The PDK used here is IHP SG13G2 with a modified .lib file: the timing, capacitance and power values were changed, while the .lef, .gds and wire RC files are unchanged. All results below are for the modified .lib, and differ from what the original PDK gives.

## src/rtl/aurora_link_pkg.sv

```systemverilog
// aurora_link_pkg: shared state encoding, default cycle constants and timer sizing for the Aurora link watchdog.
package aurora_link_pkg;

    typedef enum logic [2:0] {
        ST_RESET_PULSE,
        ST_WAIT_UP,
        ST_LINK_UP,
        ST_DEBOUNCE,
        ST_GIVE_UP
    } state_t;

    localparam int DEF_RESET_HOLD_CYCLES    = 16;
    localparam int DEF_UP_TIMEOUT_CYCLES    = 300_000_000;
    localparam int DEF_DOWN_DEBOUNCE_CYCLES = 1000;
    localparam int DEF_MAX_RETRIES          = 8;
    localparam int DEF_CNT_W                = 16;

    // One timer serves every timed state, so it must hold the largest terminal count.
    function automatic int timer_width(input int a, input int b, input int c);
        int m;
        m = (a > b) ? a : b;
        m = (m > c) ? m : c;
        return $clog2(m + 1);
    endfunction

endpackage

```

## src/rtl/aurora_sync_2ff.sv

```systemverilog
// aurora_sync_2ff: W-bit two-flop synchronizer with asynchronous active-high reset.
module aurora_sync_2ff #(
    parameter int W = 1
) (
    input  logic         i_clk,
    input  logic         i_rst,
    input  logic [W-1:0] i_d,
    output logic [W-1:0] o_q
);

    logic [W-1:0] r_meta;
    logic [W-1:0] r_sync;

    // Two back-to-back flops resolve metastability before the value is used.
    always_ff @(posedge i_clk or posedge i_rst) begin
        if (i_rst) begin
            r_meta <= '0;
            r_sync <= '0;
        end else begin
            r_meta <= i_d;
            r_sync <= r_meta;
        end
    end

    assign o_q = r_sync;

endmodule

```

## src/rtl/aurora_link_watchdog.sv

```systemverilog
// aurora_link_watchdog: Aurora sw_reset supervisor with link debounce, retry limiting and statistics; AURORA_LINK_WATCHDOG_SOFT_ERR_EN adds soft_err counting.
module aurora_link_watchdog
    import aurora_link_pkg::*;
#(
    parameter int RESET_HOLD_CYCLES    = DEF_RESET_HOLD_CYCLES,
    parameter int UP_TIMEOUT_CYCLES    = DEF_UP_TIMEOUT_CYCLES,
    parameter int DOWN_DEBOUNCE_CYCLES = DEF_DOWN_DEBOUNCE_CYCLES,
    parameter int MAX_RETRIES          = DEF_MAX_RETRIES,
    parameter int CNT_W                = DEF_CNT_W
) (
    input  logic             init_clk,
    input  logic             init_rst,
    input  logic             channel_up,
    input  logic             hard_err,
    input  logic             auto_recover_en,
    input  logic             reset_req,
    input  logic             clear_stats,
    output logic             sw_reset,
    output logic             link_up,
    output logic             gave_up,
    output logic [CNT_W-1:0] recovery_count,
    output logic [CNT_W-1:0] link_drop_count
`ifdef AURORA_LINK_WATCHDOG_SOFT_ERR_EN
    ,
    input  logic             soft_err,
    output logic [CNT_W-1:0] soft_err_count
`endif
);

    localparam int TW = timer_width(RESET_HOLD_CYCLES, UP_TIMEOUT_CYCLES, DOWN_DEBOUNCE_CYCLES);
    localparam int FW = (MAX_RETRIES > 0) ? $clog2(MAX_RETRIES + 1) : 1;

`ifdef AURORA_LINK_WATCHDOG_SOFT_ERR_EN
    localparam int SW = 3;
    logic [SW-1:0] w_sync_in;
    assign w_sync_in = {soft_err, hard_err, channel_up};
`else
    localparam int SW = 2;
    logic [SW-1:0] w_sync_in;
    assign w_sync_in = {hard_err, channel_up};
`endif

    logic [SW-1:0]    w_sync_q;
    logic             w_ch_up_s;
    logic             w_herr_s;
    state_t           r_state;
    logic [TW-1:0]    r_timer;
    logic [FW-1:0]    r_fail_cnt;
    logic             r_sw_reset;
    logic             r_link_up;
    logic             r_gave_up;
    logic [CNT_W-1:0] r_rec_cnt;
    logic [CNT_W-1:0] r_drop_cnt;

    aurora_sync_2ff #(.W(SW)) u_sync (
        .i_clk (init_clk),
        .i_rst (init_rst),
        .i_d   (w_sync_in),
        .o_q   (w_sync_q)
    );

    assign w_ch_up_s = w_sync_q[0];
    assign w_herr_s  = w_sync_q[1];

    // Supervisor FSM: outputs are registered alongside the next state; clear_stats is applied last so it beats any increment.
    always_ff @(posedge init_clk or posedge init_rst) begin
        if (init_rst) begin
            r_state    <= ST_RESET_PULSE;
            r_timer    <= '0;
            r_fail_cnt <= '0;
            r_sw_reset <= 1'b1;
            r_link_up  <= 1'b0;
            r_gave_up  <= 1'b0;
            r_rec_cnt  <= '0;
            r_drop_cnt <= '0;
        end else begin
            if (reset_req) begin
                r_state    <= ST_RESET_PULSE;
                r_timer    <= '0;
                r_fail_cnt <= '0;
                r_sw_reset <= 1'b1;
                r_link_up  <= 1'b0;
                r_gave_up  <= 1'b0;
            end else begin
                case (r_state)
                    ST_RESET_PULSE: begin
                        if (r_timer == TW'(RESET_HOLD_CYCLES - 1)) begin
                            r_state    <= ST_WAIT_UP;
                            r_timer    <= '0;
                            r_sw_reset <= 1'b0;
                        end else begin
                            r_timer <= r_timer + 1'b1;
                        end
                    end
                    ST_WAIT_UP: begin
                        if (auto_recover_en && r_timer == TW'(UP_TIMEOUT_CYCLES - 1)) begin
                            r_timer    <= '0;
                            r_sw_reset <= 1'b1;
                            if (~&r_fail_cnt)
                                r_fail_cnt <= r_fail_cnt + 1'b1;
                            if (MAX_RETRIES != 0 && int'(r_fail_cnt) + 1 >= MAX_RETRIES) begin
                                r_state   <= ST_GIVE_UP;
                                r_gave_up <= 1'b1;
                            end else begin
                                r_state <= ST_RESET_PULSE;
                                if (~&r_rec_cnt)
                                    r_rec_cnt <= r_rec_cnt + 1'b1;
                            end
                        end else if (w_ch_up_s) begin
                            r_state    <= ST_LINK_UP;
                            r_timer    <= '0;
                            r_fail_cnt <= '0;
                            r_link_up  <= 1'b1;
                        end else if (r_timer != TW'(UP_TIMEOUT_CYCLES - 1)) begin
                            r_timer <= r_timer + 1'b1;
                        end
                    end
                    ST_LINK_UP, ST_DEBOUNCE: begin
                        if (w_herr_s || (r_state == ST_DEBOUNCE && r_timer == TW'(DOWN_DEBOUNCE_CYCLES - 1))) begin
                            r_timer   <= '0;
                            r_link_up <= 1'b0;
                            if (~&r_drop_cnt)
                                r_drop_cnt <= r_drop_cnt + 1'b1;
                            if (auto_recover_en) begin
                                r_state    <= ST_RESET_PULSE;
                                r_sw_reset <= 1'b1;
                                if (~&r_rec_cnt)
                                    r_rec_cnt <= r_rec_cnt + 1'b1;
                            end else begin
                                r_state <= ST_WAIT_UP;
                            end
                        end else if (r_state == ST_LINK_UP) begin
                            if (!w_ch_up_s) begin
                                r_state <= ST_DEBOUNCE;
                                r_timer <= '0;
                            end
                        end else if (w_ch_up_s) begin
                            r_state <= ST_LINK_UP;
                            r_timer <= '0;
                        end else begin
                            r_timer <= r_timer + 1'b1;
                        end
                    end
                    ST_GIVE_UP: begin
                        r_sw_reset <= 1'b1;
                        r_gave_up  <= 1'b1;
                    end
                    default: begin
                        r_state    <= ST_RESET_PULSE;
                        r_timer    <= '0;
                        r_sw_reset <= 1'b1;
                        r_link_up  <= 1'b0;
                        r_gave_up  <= 1'b0;
                    end
                endcase
            end
            if (clear_stats) begin
                r_rec_cnt  <= '0;
                r_drop_cnt <= '0;
            end
        end
    end

    assign sw_reset        = r_sw_reset;
    assign link_up         = r_link_up;
    assign gave_up         = r_gave_up;
    assign recovery_count  = r_rec_cnt;
    assign link_drop_count = r_drop_cnt;

`ifdef AURORA_LINK_WATCHDOG_SOFT_ERR_EN
    logic             r_serr_d;
    logic [CNT_W-1:0] r_serr_cnt;

    // Count rising edges of the synchronised soft_err only while the link is fully up.
    always_ff @(posedge init_clk or posedge init_rst) begin
        if (init_rst) begin
            r_serr_d   <= 1'b0;
            r_serr_cnt <= '0;
        end else begin
            r_serr_d <= w_sync_q[2];
            if (clear_stats)
                r_serr_cnt <= '0;
            else if (w_sync_q[2] && !r_serr_d && r_state == ST_LINK_UP && ~&r_serr_cnt)
                r_serr_cnt <= r_serr_cnt + 1'b1;
        end
    end

    assign soft_err_count = r_serr_cnt;
`endif

endmodule

```

## config.mk

```make
export PLATFORM = ihp-sg13g2
export DESIGN_NAME = aurora_link_watchdog
export DESIGN_NICKNAME = d
export VERILOG_FILES = /design/src/rtl/aurora_link_pkg.sv /design/src/rtl/aurora_sync_2ff.sv /design/src/rtl/aurora_link_watchdog.sv
export SDC_FILE = /design/constraint.sdc
export NUM_CORES = 1
export LEC_CHECK = 0
export BUFFER_PORTS_ARGS = -buffer_cell sg13g2_buf_4
export CORE_MARGIN = 30
export CORE_UTILIZATION = 45
export DETAILED_ROUTE_END_ITERATION = 10
export GPL_TIMING_DRIVEN = 0
export LIB_FILES = /design/modified/sg13g2_stdcell_typ_1p20V_25C.lib
export PLACE_DENSITY = 0.64
export SLEW_MARGIN = 5
export SYNTH_ARGS = -nofsm -noshare
export SYNTH_HDL_FRONTEND = slang
export SYNTH_SLANG_ARGS = --single-unit
```

## constraint.sdc

```tcl
create_clock -name init_clk -period 1.4 [get_ports init_clk]
set_input_delay 0.14 -clock init_clk [delete_from_list [all_inputs] [get_ports init_clk]]
set_output_delay 0.14 -clock init_clk [all_outputs]
set_load 0.01 [all_outputs]
```

## ihp-sg13g2_excerpts/config.mk

```make
# Some lines of ihp-sg13g2/config.mk
# The design's config.mk overrides what is set with ?=.
export DONT_USE_CELLS += \
sg13g2_lgcp_1 \
sg13g2_sighold \
sg13g2_slgcp_1 \
sg13g2_dfrbp_2
export IO_PLACER_V ?= Metal2
export IO_PLACER_H ?= Metal3
export CORE_MARGIN ?= 17.5
export PLACE_DENSITY ?= 0.65
export MIN_ROUTING_LAYER    ?= Metal2
export MAX_ROUTING_LAYER    ?= Metal5
```

## ihp-sg13g2_excerpts/tech.lef

```lef
# Some lines of ihp-sg13g2/lef/sg13g2_tech.lef
LAYER Metal2
  TYPE ROUTING ;
  DIRECTION VERTICAL ;
  PITCH 0.48 ;
  WIDTH 0.20 ;
END Metal2
LAYER Metal3
  TYPE ROUTING ;
  DIRECTION HORIZONTAL ;
  PITCH 0.42 ;
  WIDTH 0.20 ;
END Metal3
LAYER Metal4
  TYPE ROUTING ;
  DIRECTION VERTICAL ;
  PITCH 0.48 ;
  WIDTH 0.20 ;
END Metal4
LAYER Metal5
  TYPE ROUTING ;
  DIRECTION HORIZONTAL ;
  PITCH 0.42 ;
  WIDTH 0.20 ;
END Metal5
# Some lines of ihp-sg13g2/lef/sg13g2_stdcell.lef
SITE CoreSite
  CLASS CORE ;
  SIZE 0.48 BY 3.78 ;
END CoreSite
```

## ihp-sg13g2_excerpts/setRC.tcl

```tcl
# Some lines of ihp-sg13g2/setRC.tcl
# Resistance in kohm and capacitance in pF, per um of wire. Final timing uses extracted values instead.
set_layer_rc -layer Metal2 -resistance 2.53519E-03 -capacitance 1.69121E-04
set_layer_rc -layer Metal3 -resistance 1.54329E-03 -capacitance 1.82832E-04
set_layer_rc -layer Metal4 -resistance 6.31424E-04 -capacitance 1.66454E-04
set_layer_rc -layer Metal5 -resistance 6.84051E-04 -capacitance 8.57431E-05
set_wire_rc -signal -resistance 2.07259E-03 -capacitance 1.73072E-04
set_wire_rc -clock -resistance 2.48603E-03 -capacitance 1.44812E-04
```

## ihp-sg13g2_excerpts/modified/cells.lib

```liberty
/* modified .lib (not the original values) */
/* Excerpt of the modified library that the flow read. Cells: for some kinds of gate, the type with
   the most total area after synthesis of the first run. The tables are samples, cut to their first
   index points. Everything else is left out. */
/* /design/modified/sg13g2_stdcell_typ_1p20V_25C.lib (modified) */
library (sg13g2_stdcell_typ_1p20V_25C) {
  delay_model : table_lookup;
  capacitive_load_unit (1,pf);
  leakage_power_unit : "1pW";
  time_unit : "1ns";
  voltage_unit : "1V";
  nom_voltage : 1.2;
  power_lut_template (POWER_7x7ds1) {
    variable_1 : input_transition_time;
    variable_2 : total_output_net_capacitance;
  }
  lu_table_template (TIMING_DELAY_7x7ds1) {
    variable_1 : input_net_transition;
    variable_2 : total_output_net_capacitance;
  }
  power_lut_template (passive_POWER_7x1ds1) {
    variable_1 : input_transition_time;
  }
  cell (sg13g2_a21oi_1) {
    area : 9.072;
    cell_leakage_power : 73.2653;
    pin (Y) {
      direction : "output";
      function : "!((A1*A2)+B1)";
      timing () {
        related_pin : "A1";
        timing_sense : negative_unate;
        timing_type : combinational;
        cell_rise (TIMING_DELAY_7x7ds1) {
          index_1 ("0.0186, 0.0966, 0.174");
          index_2 ("0.001, 0.0234, 0.039");
          values ( \
            "0.0422192, 0.160833, 0.241862", \
            "0.065383, 0.190046, 0.271457", \
            "0.0780629, 0.214607, 0.297054" \
          );
        }
      }
    }
    pin (A1) {
      direction : "input";
      capacitance : 0.00304406;
      rise_capacitance : 0.00301578;
      fall_capacitance : 0.00307234;
    }
    pin (A2) {
      direction : "input";
      capacitance : 0.00307998;
      rise_capacitance : 0.00312678;
      fall_capacitance : 0.00303319;
    }
    pin (B1) {
      direction : "input";
      capacitance : 0.00290707;
      rise_capacitance : 0.00297829;
      fall_capacitance : 0.00283587;
    }
  }
  cell (sg13g2_and4_1) {
    area : 14.5152;
    cell_leakage_power : 153.428;
    pin (X) {
      direction : "output";
      function : "(A*B*C*D)";
      timing () {
        related_pin : "A";
        timing_sense : positive_unate;
        timing_type : combinational;
        cell_rise (TIMING_DELAY_7x7ds1) {
          index_1 ("0.0186, 0.0966, 0.174");
          index_2 ("0.001, 0.0234");
          values ( \
            "0.129713, 0.224181", \
            "0.164, 0.259251", \
            "0.192004, 0.2883" \
          );
        }
      }
    }
    pin (A) {
      direction : "input";
      capacitance : 0.00236977;
      rise_capacitance : 0.0023564;
      fall_capacitance : 0.00238314;
    }
    pin (B) {
      direction : "input";
      capacitance : 0.00249579;
      rise_capacitance : 0.00253026;
      fall_capacitance : 0.00246131;
    }
    pin (C) {
      direction : "input";
      capacitance : 0.00249119;
      rise_capacitance : 0.00253497;
      fall_capacitance : 0.00244741;
    }
    pin (D) {
      direction : "input";
      capacitance : 0.00249915;
      rise_capacitance : 0.00255237;
      fall_capacitance : 0.00244592;
    }
  }
  cell (sg13g2_buf_1) {
    area : 7.2576;
    cell_leakage_power : 60.6744;
    pin (X) {
      direction : "output";
      function : "A";
      timing () {
        related_pin : "A";
        timing_sense : positive_unate;
        timing_type : combinational;
        cell_rise (TIMING_DELAY_7x7ds1) {
          index_1 ("0.0186, 0.0966, 0.174");
          index_2 ("0.001, 0.0234");
          values ( \
            "0.055168, 0.128", \
            "0.0921015, 0.165643", \
            "0.115205, 0.189565" \
          );
        }
      }
    }
    pin (A) {
      direction : "input";
      capacitance : 0.00194652;
      rise_capacitance : 0.00197175;
      fall_capacitance : 0.00192128;
    }
  }
  cell (sg13g2_dfrbpq_1) {
    area : 48.9888;
    cell_leakage_power : 290.994;
    pin (Q) {
      direction : "output";
      function : "IQ";
      timing () {
        related_pin : "CLK";
        timing_sense : non_unate;
        timing_type : rising_edge;
        cell_rise (TIMING_DELAY_7x7ds1) {
          index_1 ("0.0186, 0.0966, 0.174");
          index_2 ("0.001, 0.0234");
          values ( \
            "0.135991, 0.192754", \
            "0.168678, 0.225941", \
            "0.19101, 0.248168" \
          );
        }
      }
    }
    pin (CLK) {
      direction : "input";
      capacitance : 0.00232653;
      rise_capacitance : 0.00249425;
      fall_capacitance : 0.00213085;
      internal_power () {
        rise_power (passive_POWER_7x1ds1) {
          index_1 ("0.0186, 0.0966, 0.174");
          values ( \
            "0.0140294, 0.0135388, 0.0135724" \
          );
        }
      }
    }
    pin (D) {
      direction : "input";
      capacitance : 0.00119248;
      rise_capacitance : 0.00118401;
      fall_capacitance : 0.00120096;
    }
    pin (RESET_B) {
      direction : "input";
      capacitance : 0.00427279;
      rise_capacitance : 0.00428114;
      fall_capacitance : 0.00426584;
    }
    ff (IQ,IQN) {
      clear : "RESET_B'";
      clocked_on : "CLK";
      next_state : "D";
    }
  }
  cell (sg13g2_inv_1) {
    area : 5.4432;
    cell_leakage_power : 65.5233;
    pin (Y) {
      direction : "output";
      function : "!(A)";
      timing () {
        related_pin : "A";
        timing_sense : negative_unate;
        timing_type : combinational;
        cell_rise (TIMING_DELAY_7x7ds1) {
          index_1 ("0.0186, 0.0966, 0.174");
          index_2 ("0.001, 0.0234, 0.039");
          values ( \
            "0.0180969, 0.0747093, 0.112761", \
            "0.0350534, 0.112094, 0.151661", \
            "0.0435242, 0.141706, 0.185889" \
          );
        }
      }
    }
    pin (A) {
      direction : "input";
      capacitance : 0.00215059;
      rise_capacitance : 0.0021894;
      fall_capacitance : 0.00211178;
    }
  }
  cell (sg13g2_mux2_1) {
    area : 18.144;
    cell_leakage_power : 152.73;
    pin (X) {
      direction : "output";
      function : "(!S*A0)+(S*A1)";
      timing () {
        related_pin : "A0";
        timing_sense : positive_unate;
        timing_type : combinational;
        cell_rise (TIMING_DELAY_7x7ds1) {
          index_1 ("0.0186, 0.0966, 0.174");
          index_2 ("0.001, 0.0234");
          values ( \
            "0.0629876, 0.119291", \
            "0.0913016, 0.14787", \
            "0.110569, 0.16785" \
          );
        }
      }
    }
    pin (A0) {
      direction : "input";
      capacitance : 0.00286397;
      rise_capacitance : 0.0029077;
      fall_capacitance : 0.00282022;
    }
    pin (A1) {
      direction : "input";
      capacitance : 0.00297115;
      rise_capacitance : 0.00301471;
      fall_capacitance : 0.00292759;
    }
    pin (S) {
      direction : "input";
      capacitance : 0.00520182;
      rise_capacitance : 0.00524949;
      fall_capacitance : 0.00515415;
    }
  }
  cell (sg13g2_nand3_1) {
    area : 9.072;
    cell_leakage_power : 70.6197;
    pin (Y) {
      direction : "output";
      function : "!(A*B*C)";
      timing () {
        related_pin : "A";
        timing_sense : negative_unate;
        timing_type : combinational;
        cell_rise (TIMING_DELAY_7x7ds1) {
          index_1 ("0.0186, 0.0966, 0.174");
          index_2 ("0.001, 0.0234");
          values ( \
            "0.0253624, 0.0884933", \
            "0.0488013, 0.131044", \
            "0.0604321, 0.164858" \
          );
        }
      }
    }
    pin (A) {
      direction : "input";
      capacitance : 0.00195824;
      rise_capacitance : 0.0019827;
      fall_capacitance : 0.00193378;
    }
    pin (B) {
      direction : "input";
      capacitance : 0.00204645;
      rise_capacitance : 0.00211814;
      fall_capacitance : 0.00197477;
    }
    pin (C) {
      direction : "input";
      capacitance : 0.00202584;
      rise_capacitance : 0.00210817;
      fall_capacitance : 0.0019435;
    }
  }
  cell (sg13g2_nor2_1) {
    area : 7.2576;
    cell_leakage_power : 60.5342;
    pin (Y) {
      direction : "output";
      function : "!(A+B)";
      timing () {
        related_pin : "A";
        timing_sense : negative_unate;
        timing_type : combinational;
        cell_rise (TIMING_DELAY_7x7ds1) {
          index_1 ("0.0186, 0.0966, 0.174");
          index_2 ("0.001, 0.0234, 0.039");
          values ( \
            "0.0419479, 0.172917, 0.262696", \
            "0.0656106, 0.20404, 0.294121", \
            "0.078468, 0.231196, 0.322426" \
          );
        }
      }
      internal_power () {
        related_pin : "B";
        rise_power (POWER_7x7ds1) {
          index_1 ("0.0186, 0.0966, 0.174");
          index_2 ("0.001, 0.0234");
          values ( \
            "0.00358554, 0.00425618", \
            "0.00345164, 0.0038496", \
            "0.00369898, 0.0038141" \
          );
        }
      }
    }
    pin (A) {
      direction : "input";
      capacitance : 0.00264539;
      rise_capacitance : 0.0026206;
      fall_capacitance : 0.00267019;
    }
    pin (B) {
      direction : "input";
      capacitance : 0.00253958;
      rise_capacitance : 0.00260371;
      fall_capacitance : 0.00247545;
    }
  }
  cell (sg13g2_o21ai_1) {
    area : 9.072;
    cell_leakage_power : 134.238;
    pin (Y) {
      direction : "output";
      function : "!((A1+A2)*B1)";
      timing () {
        related_pin : "A1";
        timing_sense : negative_unate;
        timing_type : combinational;
        cell_rise (TIMING_DELAY_7x7ds1) {
          index_1 ("0.0186, 0.0966, 0.174");
          index_2 ("0.001, 0.0234, 0.039");
          values ( \
            "0.0541416, 0.181138, 0.268097", \
            "0.0772321, 0.207386, 0.294574", \
            "0.092246, 0.22985, 0.317357" \
          );
        }
      }
      internal_power () {
        related_pin : "B1";
        rise_power (POWER_7x7ds1) {
          index_1 ("0.0186, 0.0966");
          index_2 ("0.001, 0.0234");
          values ( \
            "0.00201958, 0.00263202", \
            "0.00183669, 0.00235055" \
          );
        }
      }
    }
    pin (A1) {
      direction : "input";
      capacitance : 0.00340527;
      rise_capacitance : 0.00349882;
      fall_capacitance : 0.00331171;
    }
    pin (A2) {
      direction : "input";
      capacitance : 0.00337401;
      rise_capacitance : 0.00356282;
      fall_capacitance : 0.0031852;
    }
    pin (B1) {
      direction : "input";
      capacitance : 0.00324173;
      rise_capacitance : 0.00333262;
      fall_capacitance : 0.00315084;
    }
  }
  cell (sg13g2_or3_1) {
    area : 12.7008;
    cell_leakage_power : 71.9346;
    pin (X) {
      direction : "output";
      function : "(A+B+C)";
      timing () {
        related_pin : "A";
        timing_sense : positive_unate;
        timing_type : combinational;
        cell_rise (TIMING_DELAY_7x7ds1) {
          index_1 ("0.0186, 0.0966, 0.174");
          index_2 ("0.001, 0.0234");
          values ( \
            "0.0490629, 0.10047", \
            "0.0801359, 0.131843", \
            "0.101262, 0.153798" \
          );
        }
      }
    }
    pin (A) {
      direction : "input";
      capacitance : 0.00272394;
      rise_capacitance : 0.00273505;
      fall_capacitance : 0.00271284;
    }
    pin (B) {
      direction : "input";
      capacitance : 0.00265401;
      rise_capacitance : 0.0026926;
      fall_capacitance : 0.00261542;
    }
    pin (C) {
      direction : "input";
      capacitance : 0.00252323;
      rise_capacitance : 0.00262436;
      fall_capacitance : 0.00242212;
    }
  }
  cell (sg13g2_xnor2_1) {
    area : 14.5152;
    cell_leakage_power : 206.453;
    pin (Y) {
      direction : "output";
      function : "!(A^B)";
      timing () {
        related_pin : "A";
        timing_sense : non_unate;
        timing_type : combinational;
        cell_rise (TIMING_DELAY_7x7ds1) {
          index_1 ("0.0186, 0.0966, 0.174");
          index_2 ("0.001, 0.0234");
          values ( \
            "0.0620116, 0.212513", \
            "0.0934091, 0.249185", \
            "0.112914, 0.280858" \
          );
        }
      }
    }
    pin (A) {
      direction : "input";
      capacitance : 0.00416012;
      rise_capacitance : 0.00418469;
      fall_capacitance : 0.00413556;
    }
    pin (B) {
      direction : "input";
      capacitance : 0.00376535;
      rise_capacitance : 0.00378111;
      fall_capacitance : 0.00374959;
    }
  }
}
```

(results with the modified .lib)
==> The excerpt's cells in the synthesized netlist of the first run <==
{ "synth_cells_by_type": {"columns": ["cell", "n", "total_area_um2"], "rows": [
  ["dfrbpq_1", 75, 3674.2],
  ["nor2_1", 66, 479.0],
  ["o21ai_1", 42, 381.0],
  ["a21oi_1", 41, 372.0],
  ["nand3_1", 37, 335.7],
  ["mux2_1", 17, 308.4],
  ["buf_1", 30, 217.7],
  ["inv_1", 40, 217.7],
  ["or3_1", 15, 190.5],
  ["and4_1", 10, 145.2],
  ["xnor2_1", 8, 116.1],
  ["types not in the excerpt (23)", 186, 2088.1],
  ["all cells", 567, 8525.6]
]} }

(results with the modified .lib)
==> results.cfg, run 1 <==
[logic_synthesis]
synth_cells = 567
ys.flop_type = dfrbpq_1
ys_types = 34
yosys-top-cells-area = dfrbpq_1 (43%), nor2_1 (5.6%), o21ai_1 (4.5%)
syn_area_sq_um = 8526
synth_warnings = 1
syn_nets = 574
yosys.area.top_type_share = 0.4310
yosysSeqAreaShare = 0.4310
ys_ff_latch = 75
yosysTopAreaCell = dfrbpq_1
avgSynthCellArea_sq_um = 15.04

[placement]
place_ws_ns = -0.5187
io_buffers = 39
place_hpwl_microns = 13200
gp_congestion = 0.5048

[sta]
holdWs_ns = 0.04721
finalSetupViolCount = 41
max_freq_ghz = 0.6567
period_share = 1.088
drv_fanout = 1
hold_viol_final = 0
fin_skew_ns = 0.007252
rsz0062_at_grt = true
fin_ws_ns = -0.1228
slew_viol_final = 0
relSlewSlack = 0.8825
finalCriticalPeriod_ns = 1.523
tightest_slew_ns = 0.2945

[outcome]
violations = max-fanout violations, negative setup slack
outcome = finished, violations left

[critical_path]
start_kind = register
crit_type = register to register
arrival_ns = 1.78
critPathMaxFanout = 8
startpoint = r_timer[0]
r2r_start = r_timer[0]
worst_setup_path_end_kind = register
critical_path_required_ns = 1.66

[floorplan]
core_region_area_sq_um = 18680
die_x_microns = 197.6
die_y_microns = 197.6
pin_count = 42
initial_core_util = 0.4564
fp-row-count = 36
die_area_sq_um = 39060
nWellTaps = 0

[cts]
cts_tree = built
htree_levels = 4
clkSinkCount = 75
insertion_delay_ns = 0.36
cts_root_buffer = buf_4
clock_path_buffers = 2
cts_buffers = 17
path_clk_slew_ns = 0.04

[route]
first_iter_violations = 234
firstDrtPassIters = 4
num_vias = 4531
detail_route.vias_per_cell = 6.355
drtAntennaViolNets = 0
drt-total-wl_microns = 18720
wl_per_cell_microns = 26.25
drcViolationCount = 0

[layout]
final.fill_count = 984
diodes = 0
area.growth.synth_to_final_pct = 28.39
drive_gt1_frac = 0.2581
nNetsFinal = 717

[worst_hold_path]
min-delay-start = clear_stats
holdCritPathClass = input pin to register

[pwr]
ir_worst_vdd_v = 0.005564
power_leakage_nw = 497.9
p_per_area_nw_per_um2 = 561.2

[global_route]
track_usage = 0.06138
grt_max_degree = 17
grt_pass1_wl_microns = 28340
grt_pass1_vias = 4480
antenna_found_initial = 0
overflow = 0

[flow_run]
cap_viol_max_count = 0
[kinds of logic after synthesis]
kind of cell	after synthesis	synth area share
simple gates	278	0.3186
mux	17	0.03618
xor+xnor	12	0.02043
flops	75	0.4310
buf+inv	88	0.08491
compound gates	97	0.1089
[path summary, 6_finish.rpt]
path	slack, ns	cells past startpoint	endpoint
max	-0.12	9	recovery_count[5]
max reg2reg	-0.12	9	recovery_count[5]
min reg2reg	0.17	0	u_sync.o_q[0]
min in group asynchronous	0.30	4	r_timer[6]
min	0.05	3	link_drop_count[15]
max in group asynchronous	0.40	6	recovery_count[15]
[where the power goes]
group	switching, mW	internal, mW	total (mW)
combinational	0.157	0.221	0.379
sequential	0.00962	3.71	3.72
clock	0.542	1.50	2.05
total	0.709	5.43	6.14
[metrics by stage]
| step | instance area (sq um) | utilization | cells | power [mW] | setup TNS [ns] |
|---|---|---|---|---|---|
| after detailed placement | 9339 | 0.4999 | 640 | 4.010 | -16.43 |
| after global routing | 10950 | 0.5860 | 713 | 6.283 | -7.454 |
| final | 10950 | 0.5860 | 713 | 6.143 | -2.774 |
| after global placement | 9092 | 0.4867 | 606 | 3.985 | -36.57 |
| after CTS | 10400 | 0.5565 | 689 | 6.092 | -3.527 |
| after floorplan | 8526 | - | 567 | 3.916 | -0.4141 |
[layer usage]
metal	wire [microns]	part of all wire	global-route usage
Metal2	9780	0.52	0.1476
Metal5	0	0	0
Metal3	8376	0.45	0.1026
Metal4	559	0.030	0
[cell usage after synthesis, types with 4 or more instances]
cell type  count
or2_1          7
and4_1        10
a221oi_1       5
or3_1         15
nor2_1        66
xnor2_1        8
nand4_1       15
nand2_1       37
dfrbpq_1      75
nand2b_1       9
xor2_1         4
buf_1         30
mux2_1        17
nor3_1        14
buf_8          5
a21oi_1       41
buf_2          9
nor2b_1       15
o21ai_1       42
and2_1         9
nor4_1        16
and3_1         6
inv_1         40
nand3_1       37
nor4_2        11
a22oi_1        6
[registers in the layout, summed over array words and instances, names as in the netlist]
| name | flops |
|---|---|
| u_sync.o_q | 2 |
| sw_reset | 1 |
| recovery_count | 16 |
| gave_up | 1 |
| link_drop_count | 16 |
| r_fail_cnt | 4 |
| r_timer | 29 |
| r_state | 3 |
| u_sync.r_meta | 2 |
| link_up | 1 |
[layout by cell type (no fill, tap or decap), types with 5 or more instances in the layout]
master    count
nand2b_1      9
nor3_1        6
nor3_2       11
a21oi_1      29
nand3_1      37
or2_1         7
inv_1        40
a21oi_2      12
a22oi_1       6
a221oi_1      5
nand2_1      32
nor2_1       63
buf_4        43
nand2_2       5
dfrbpq_2     18
nor2b_1      14
buf_2        23
buf_8        35
dfrbpq_1     57
nor4_2       18
nand4_1      15
and4_1        9
buf_16        8
nor4_1        9
o21ai_1      42
xnor2_1       8
mux2_1       17
or3_1        15
and2_1        7
buf_1        83
[timing repair]
action	in CTS	in global routing
pin swaps	30	48
endpoints found under the setup margin	64	68
setup buffers	30	31
hold buffers	2	0
resized for setup	76	67
hold endpoints to repair	2	0
[cell type report]
| type | count | area (sq um) | area share |
|---|---|---|---|
| multi-input combinational | 404 | 4365 | 0.3988 |
| sequential | 75 | 3707 | 0.3386 |
| timing repair buffer | 134 | 1713 | 0.1565 |
| buffer | 38 | 506.2 | 0.04625 |
| clock buffer | 22 | 437.3 | 0.03995 |
| inverter | 40 | 217.7 | 0.01989 |
[critical path: stages (launching register included)]
cell and delay (ns):
dfrbpq_2 0.18, and4_1 0.21, and3_1 0.19, and4_1 0.21, buf_8 0.10, nor2_2 0.05, buf_16 0.09, buf_16 0.08
nor4_2 0.16, mux2_1 0.15
Power figures use the tool's default switching activity.
==> run 2: changes to the inputs <==
Settings changed: ABC_AREA set to 1, GPL_ROUTABILITY_DRIVEN set to 0, PLACE_DENSITY 0.64 to 0.65.
(results with the modified .lib)
==> results.cfg, run 2 <==
[critical_path]
crit_type = register to register
cpPeakStageDelay_ns = 0.19
worst_setup_path_end_kind = register
startpoint = r_timer[15]
r2r_start = r_timer[15]
critical_path_required_ns = 1.65
crit_path_top_delay_cell = dfrbpq_2
crit_chain = nand2_1, inv_1, nor2b_1, nand3_1, buf_2, nor3_2, nor2_2, o21ai_1, nand3_1, buf_2, buf_8, o21ai_1, nor2_1
start_kind = register
ff2ff_setup_slack_ns = -0.07
arrival_ns = 1.72
cp_num_buf_inv = 4
critical_path.top_delay_family = simple AND/OR/NAND/NOR gates
critPathMaxFanout = 8

[logic_synthesis]
yosysTopAreaCell = dfrbpq_1
yosysSeqAreaShare = 0.4714
ys_ff_latch = 75
syn_area_sq_um = 7795
ys.flop_type = dfrbpq_1
yosys-top-cells-area = dfrbpq_1 (47%), nand2_1 (8.5%), inv_1 (6.9%)
synth_cells = 570
yosys.area.top_type_share = 0.4714
synth_common_cells = inv_1 (99), nand2_1 (91), dfrbpq_1 (75), nor2_1 (52), nand3_1 (51)
ys_types = 31
syn_nets = 577
yosysMostFrequentCell = inv_1
synth_warnings = 1
avgSynthCellArea_sq_um = 13.67

[sta]
relSlewSlack = 0.9032
tns_ns = -1.035
finalSetupViolCount = 31
max_freq_ghz = 0.6789
tightest_slew_ns = 0.2427
fin_ws_ns = -0.07297
hold_viol_final = 0
drv_fanout = 1
rsz0062_at_grt = true
finalCriticalPeriod_ns = 1.473
slew_viol_final = 0
period_share = 1.052
fin_skew_ns = 0.007602

[cts]
clkSinkCount = 75
insertion_delay_ns = 0.35
cts_root_buffer = buf_4
cts_buffers = 17
cts_tree = built
htree_levels = 4
clock_path_buffers = 2
path_clk_slew_ns = 0.04

[floorplan]
die_area_sq_um = 36710
core_region_area_sq_um = 16840
fp-row-count = 34
die_x_microns = 191.6
nWellTaps = 0
initial_core_util = 0.4628
die_y_microns = 191.6
pin_count = 42

[placement]
place_inst = 629
io_buffers = 39
place_hpwl_microns = 11750

[layout]
largest_reg_flops = 29
fin_util = 0.5999
regMostFlops = r_timer
fin_cells = 728
diodes = 0
drive_gt1_frac = 0.2912
final_cell_mix = inv_1 (93), buf_1 (81), nand2_1 (66), dfrbpq_1 (58), nand3_1 (51)
area.growth.synth_to_final_pct = 29.61
final_common_cell = inv_1
nNetsFinal = 732

[global_route]
track_usage = 0.05767
grt_max_degree = 17
grt_pass1_vias = 4052
overflow = 0
antenna_found_initial = 0
grt_pass1_wl_microns = 24780

[flow_run]
cap_viol_max_count = 0

[route]
num_vias = 4256
drtAntennaViolNets = 0
firstDrtPassIters = 5
first_iter_violations = 201
drt-total-wl_microns = 16600
detail_route.vias_per_cell = 5.846
drcViolationCount = 0
wl_per_cell_microns = 22.81

[outcome]
violations = max-fanout violations, negative setup slack
outcome = finished, violations left

[worst_hold_path]
min-delay-start = auto_recover_en
holdCritPathClass = input pin to register

[pwr]
power_leakage_nw = 427.9
p_per_area_nw_per_um2 = 706.1
ir_worst_vdd_v = 0.01099
-- run 2: cell types whose count changed after synthesis, moves of 11 or more --
cell	previous run	this run
buf_1	30	5
inv_1	40	99
mux2_1	17	0
nand2_1	37	91
nand3_1	37	51
nor2_1	66	52
nor2_2	1	13
nor4_1	16	3
nor4_2	11	0
or3_1	15	0
-- run 2: final timing paths --
| kind | endpoint | cells past startpoint |
|---|---|---|
| setup / recovery | r_timer[8] | 13 |
| hold / removal | r_fail_cnt[2] | 5 |
| setup reg to reg | r_timer[8] | 13 |
| hold reg to reg | u_sync.o_q[0] | 0 |
| max in group asynchronous | link_drop_count[14] | 6 |
| min in group asynchronous | r_timer[13] | 4 |
-- run 2: per-layer routing --
metal | wire length [microns] | GRT usage | up-vias | part of all wire
Metal1 | - | - | 2211 | -
Metal2 | 8806 | 0.1423 | 1913 | 0.53
Metal3 | 6976 | 0.09208 | 132 | 0.42
Metal4 | 821 | 0.001820 | 0 | 0.049
Metal5 | 0 | 0 | - | 0
-- run 2: worst reg2reg max path: cells and delay by family (launching register included) --
family	cells	stage delay (ns)
buffers and inverters	4	0.39
AOI/OAI and AO/OA	2	0.13
DFF	1	0.19
and+or+nand+nor	7	0.69
-- run 2: power by group --
part / switching [mW] / internal [mW]
Clock: 0.530 / 1.50
Sequential: 0.0444 / 3.88
Combinational: 0.460 / 0.717
-- run 2: cells by family after synthesis --
family / share of synthesized area
XOR/XNOR: 0.007449
flip-flops: 0.4714
AND/OR/NAND/NOR: 0.3140
AO/OA/AOI/OAI: 0.1061
buffers and inverters: 0.1010
-- run 2: timing repair --
action | 4_1_cts | 5_1_grt
gates cloned | 0 | 0
hold endpoints to repair | 2 | 0
setup endpoints to repair | 43 | 66
setup buffers | 35 | 52
hold buffers | 2 | 0
resized for setup | 43 | 90
pin swaps | 16 | 45
-- run 2: through the flow --
stage                     instance area, sq um  hold WS, ns  power, mW  worst slack (ns)
after global routing                     10100      0.07213      7.335           -0.2049
after detailed placement                  8506       0.1591      4.740           -0.3430
final                                    10100      0.07430      7.134          -0.07297
after global placement                    8361       0.1587      4.700           -0.3966
after CTS                                 9353      0.05982      6.896          -0.02459
after floorplan                           7795       0.1585      4.457            0.1326
-- run 2: cell type report --
type | instances | area [sq um]
buffer | 11 | 139.7
timing repair buffer | 140 | 1598
multi-input combinational | 377 | 3632
inverter | 103 | 589.7
fill | 910 | 6739
clock buffer | 22 | 437.3
sequential | 75 | 3705
==> run 3: changes to the inputs <==
Settings changed: SKIP_LAST_GASP set to 1.
(results with the modified .lib)
==> results.cfg, run 3 (synthesis gave the netlist of run 2 again) <==
[floorplan]
die_x_microns = 191.6
fp-row-count = 34
die_y_microns = 191.6
core_region_area_sq_um = 16840
initial_core_util = 0.4628
nWellTaps = 0
die_area_sq_um = 36710
pin_count = 42

[cts]
cts_buffers = 17
cts_tree = built
cts_root_buffer = buf_4
htree_levels = 4
path_clk_slew_ns = 0.04
clkSinkCount = 75
insertion_delay_ns = 0.35
clock_path_buffers = 2

[route]
detail_route.vias_per_cell = 5.834
firstDrtPassIters = 4
first_iter_violations = 187
drcViolationCount = 0
num_vias = 4247
drt-total-wl_microns = 16590
wl_per_cell_microns = 22.79
drtAntennaViolNets = 0

[critical_path]
start_kind = register
crit_type = register to register
r2r_cells = 15
arrival_ns = 1.73
ff2ff_setup_slack_ns = -0.09
critical_path_required_ns = 1.65
critPathMaxFanout = 6
worst_setup_path_end_kind = register

[layout]
largest_reg_flops = 29
multi_input_area_sq_um = 3616
area.growth.synth_to_final_pct = 29.40
nNetsFinal = 732
drive_gt1_frac = 0.2857
fin_cells = 728
final_cell_mix = inv_1 (93), buf_1 (81), nand2_1 (68), dfrbpq_1 (58), nand3_1 (51)
regMostFlops = r_timer
final_common_cell = inv_1
final.fill_count = 912
diodes = 0
fin_util = 0.5989
register_area_sq_um = 3705

[global_route]
overflow = 0
grt_max_degree = 17
grt_pass1_wl_microns = 24780
grt_pass1_vias = 4052
track_usage = 0.05767
antenna_found_initial = 0

[outcome]
violations = max-fanout violations, negative setup slack
outcome = finished, violations left

[sta]
slew_viol_final = 0
relSlewSlack = 0.9031
rsz0062_at_grt = true
fin_ws_ns = -0.08593
period_share = 1.061
hold_viol_final = 0
fin_skew_ns = 0.007593
finalCriticalPeriod_ns = 1.486
tightest_slew_ns = 0.2431
max_freq_ghz = 0.6730
drv_fanout = 1
finalSetupViolCount = 30

[worst_hold_path]
worstHoldPathCells = 5
holdCritPathClass = input pin to register

[pwr]
ir_worst_vdd_v = 0.01097
power_leakage_nw = 428.4
p_per_area_nw_per_um2 = 707.0
finalPower_mw = 7.131

[placement]
io_buffers = 39
place_inst = 629
place_hpwl_microns = 11750

[flow_run]
cap_viol_max_count = 0
-- run 3: changes by cell type in the layout (fill, tap and decap cells not counted) --
cell,previous run,this run
nand2_1,66,68
nor2b_1,7,8
a21oi_1,32,33
nand2_2,35,33
nor2b_2,4,3
a21oi_2,9,8
-- run 3: final cells by class --
class,count,share of cell area
multi-input combinational,377,0.3585
timing repair buffer,140,0.1585
inverter,103,0.05846
buffer,11,0.01385
sequential,75,0.3673
clock buffer,22,0.04335
-- run 3: final timing paths --
kind	startpoint	to
setup / recovery	r_timer[15]	r_timer[23]
hold / removal	auto_recover_en	r_fail_cnt[2]
setup reg to reg	r_timer[15]	r_timer[23]
hold reg to reg	u_sync.r_meta[0]	u_sync.o_q[0]
max in group asynchronous	init_rst	link_drop_count[14]
min in group asynchronous	init_rst	r_timer[13]
-- run 3: report_power, final --
group          switching (mW)  internal, mW
logic                   0.457         0.716
clock network           0.530          1.50
registers              0.0448          3.88
total                    1.03          6.10
-- run 3: layer usage --
layer   up-vias  part of all wire  wire (microns)  track usage
Metal5        -                 0               0            0
Metal4        0             0.050             822     0.001820
Metal3      133              0.42            6955      0.09208
Metal2     1905              0.53            8815       0.1423
Metal1     2209                 -               -            -
-- run 3: per-stage QoR --
step                      instance area, sq um   TNS, ns  hold WS, ns  setup WS, ns
final                                    10090    -1.057      0.07460      -0.08593
after global routing                     10090    -8.202      0.07213       -0.2049
after CTS                                 9353  -0.08347      0.05982      -0.02459
after detailed placement                  8506    -7.404       0.1591       -0.3430
after global placement                    8361    -29.97       0.1587       -0.3966
after floorplan                           7795         0       0.1585        0.1326
-- run 3: timing repair --
action	4_1_cts	5_1_grt
hold buffers	2	0
setup buffers	35	52
setup endpoints to repair	43	66
hold endpoints to repair	2	0
pin swaps	16	45
resized for setup	43	86
-- run 3: worst max-delay path, cell delays in order (launching register included) --
cell	delay [ns]
dfrbpq_2	0.19
nand2_1	0.08
inv_1	0.04
nor2b_1	0.09
nand3_1	0.15
nor2_2	0.10
nand4_1	0.13
nand2_2	0.07
inv_2	0.04
buf_8	0.08
buf_16	0.08
buf_2	0.09
buf_8	0.08
nand2_1	0.05
nand2_2	0.06
a21oi_2	0.05
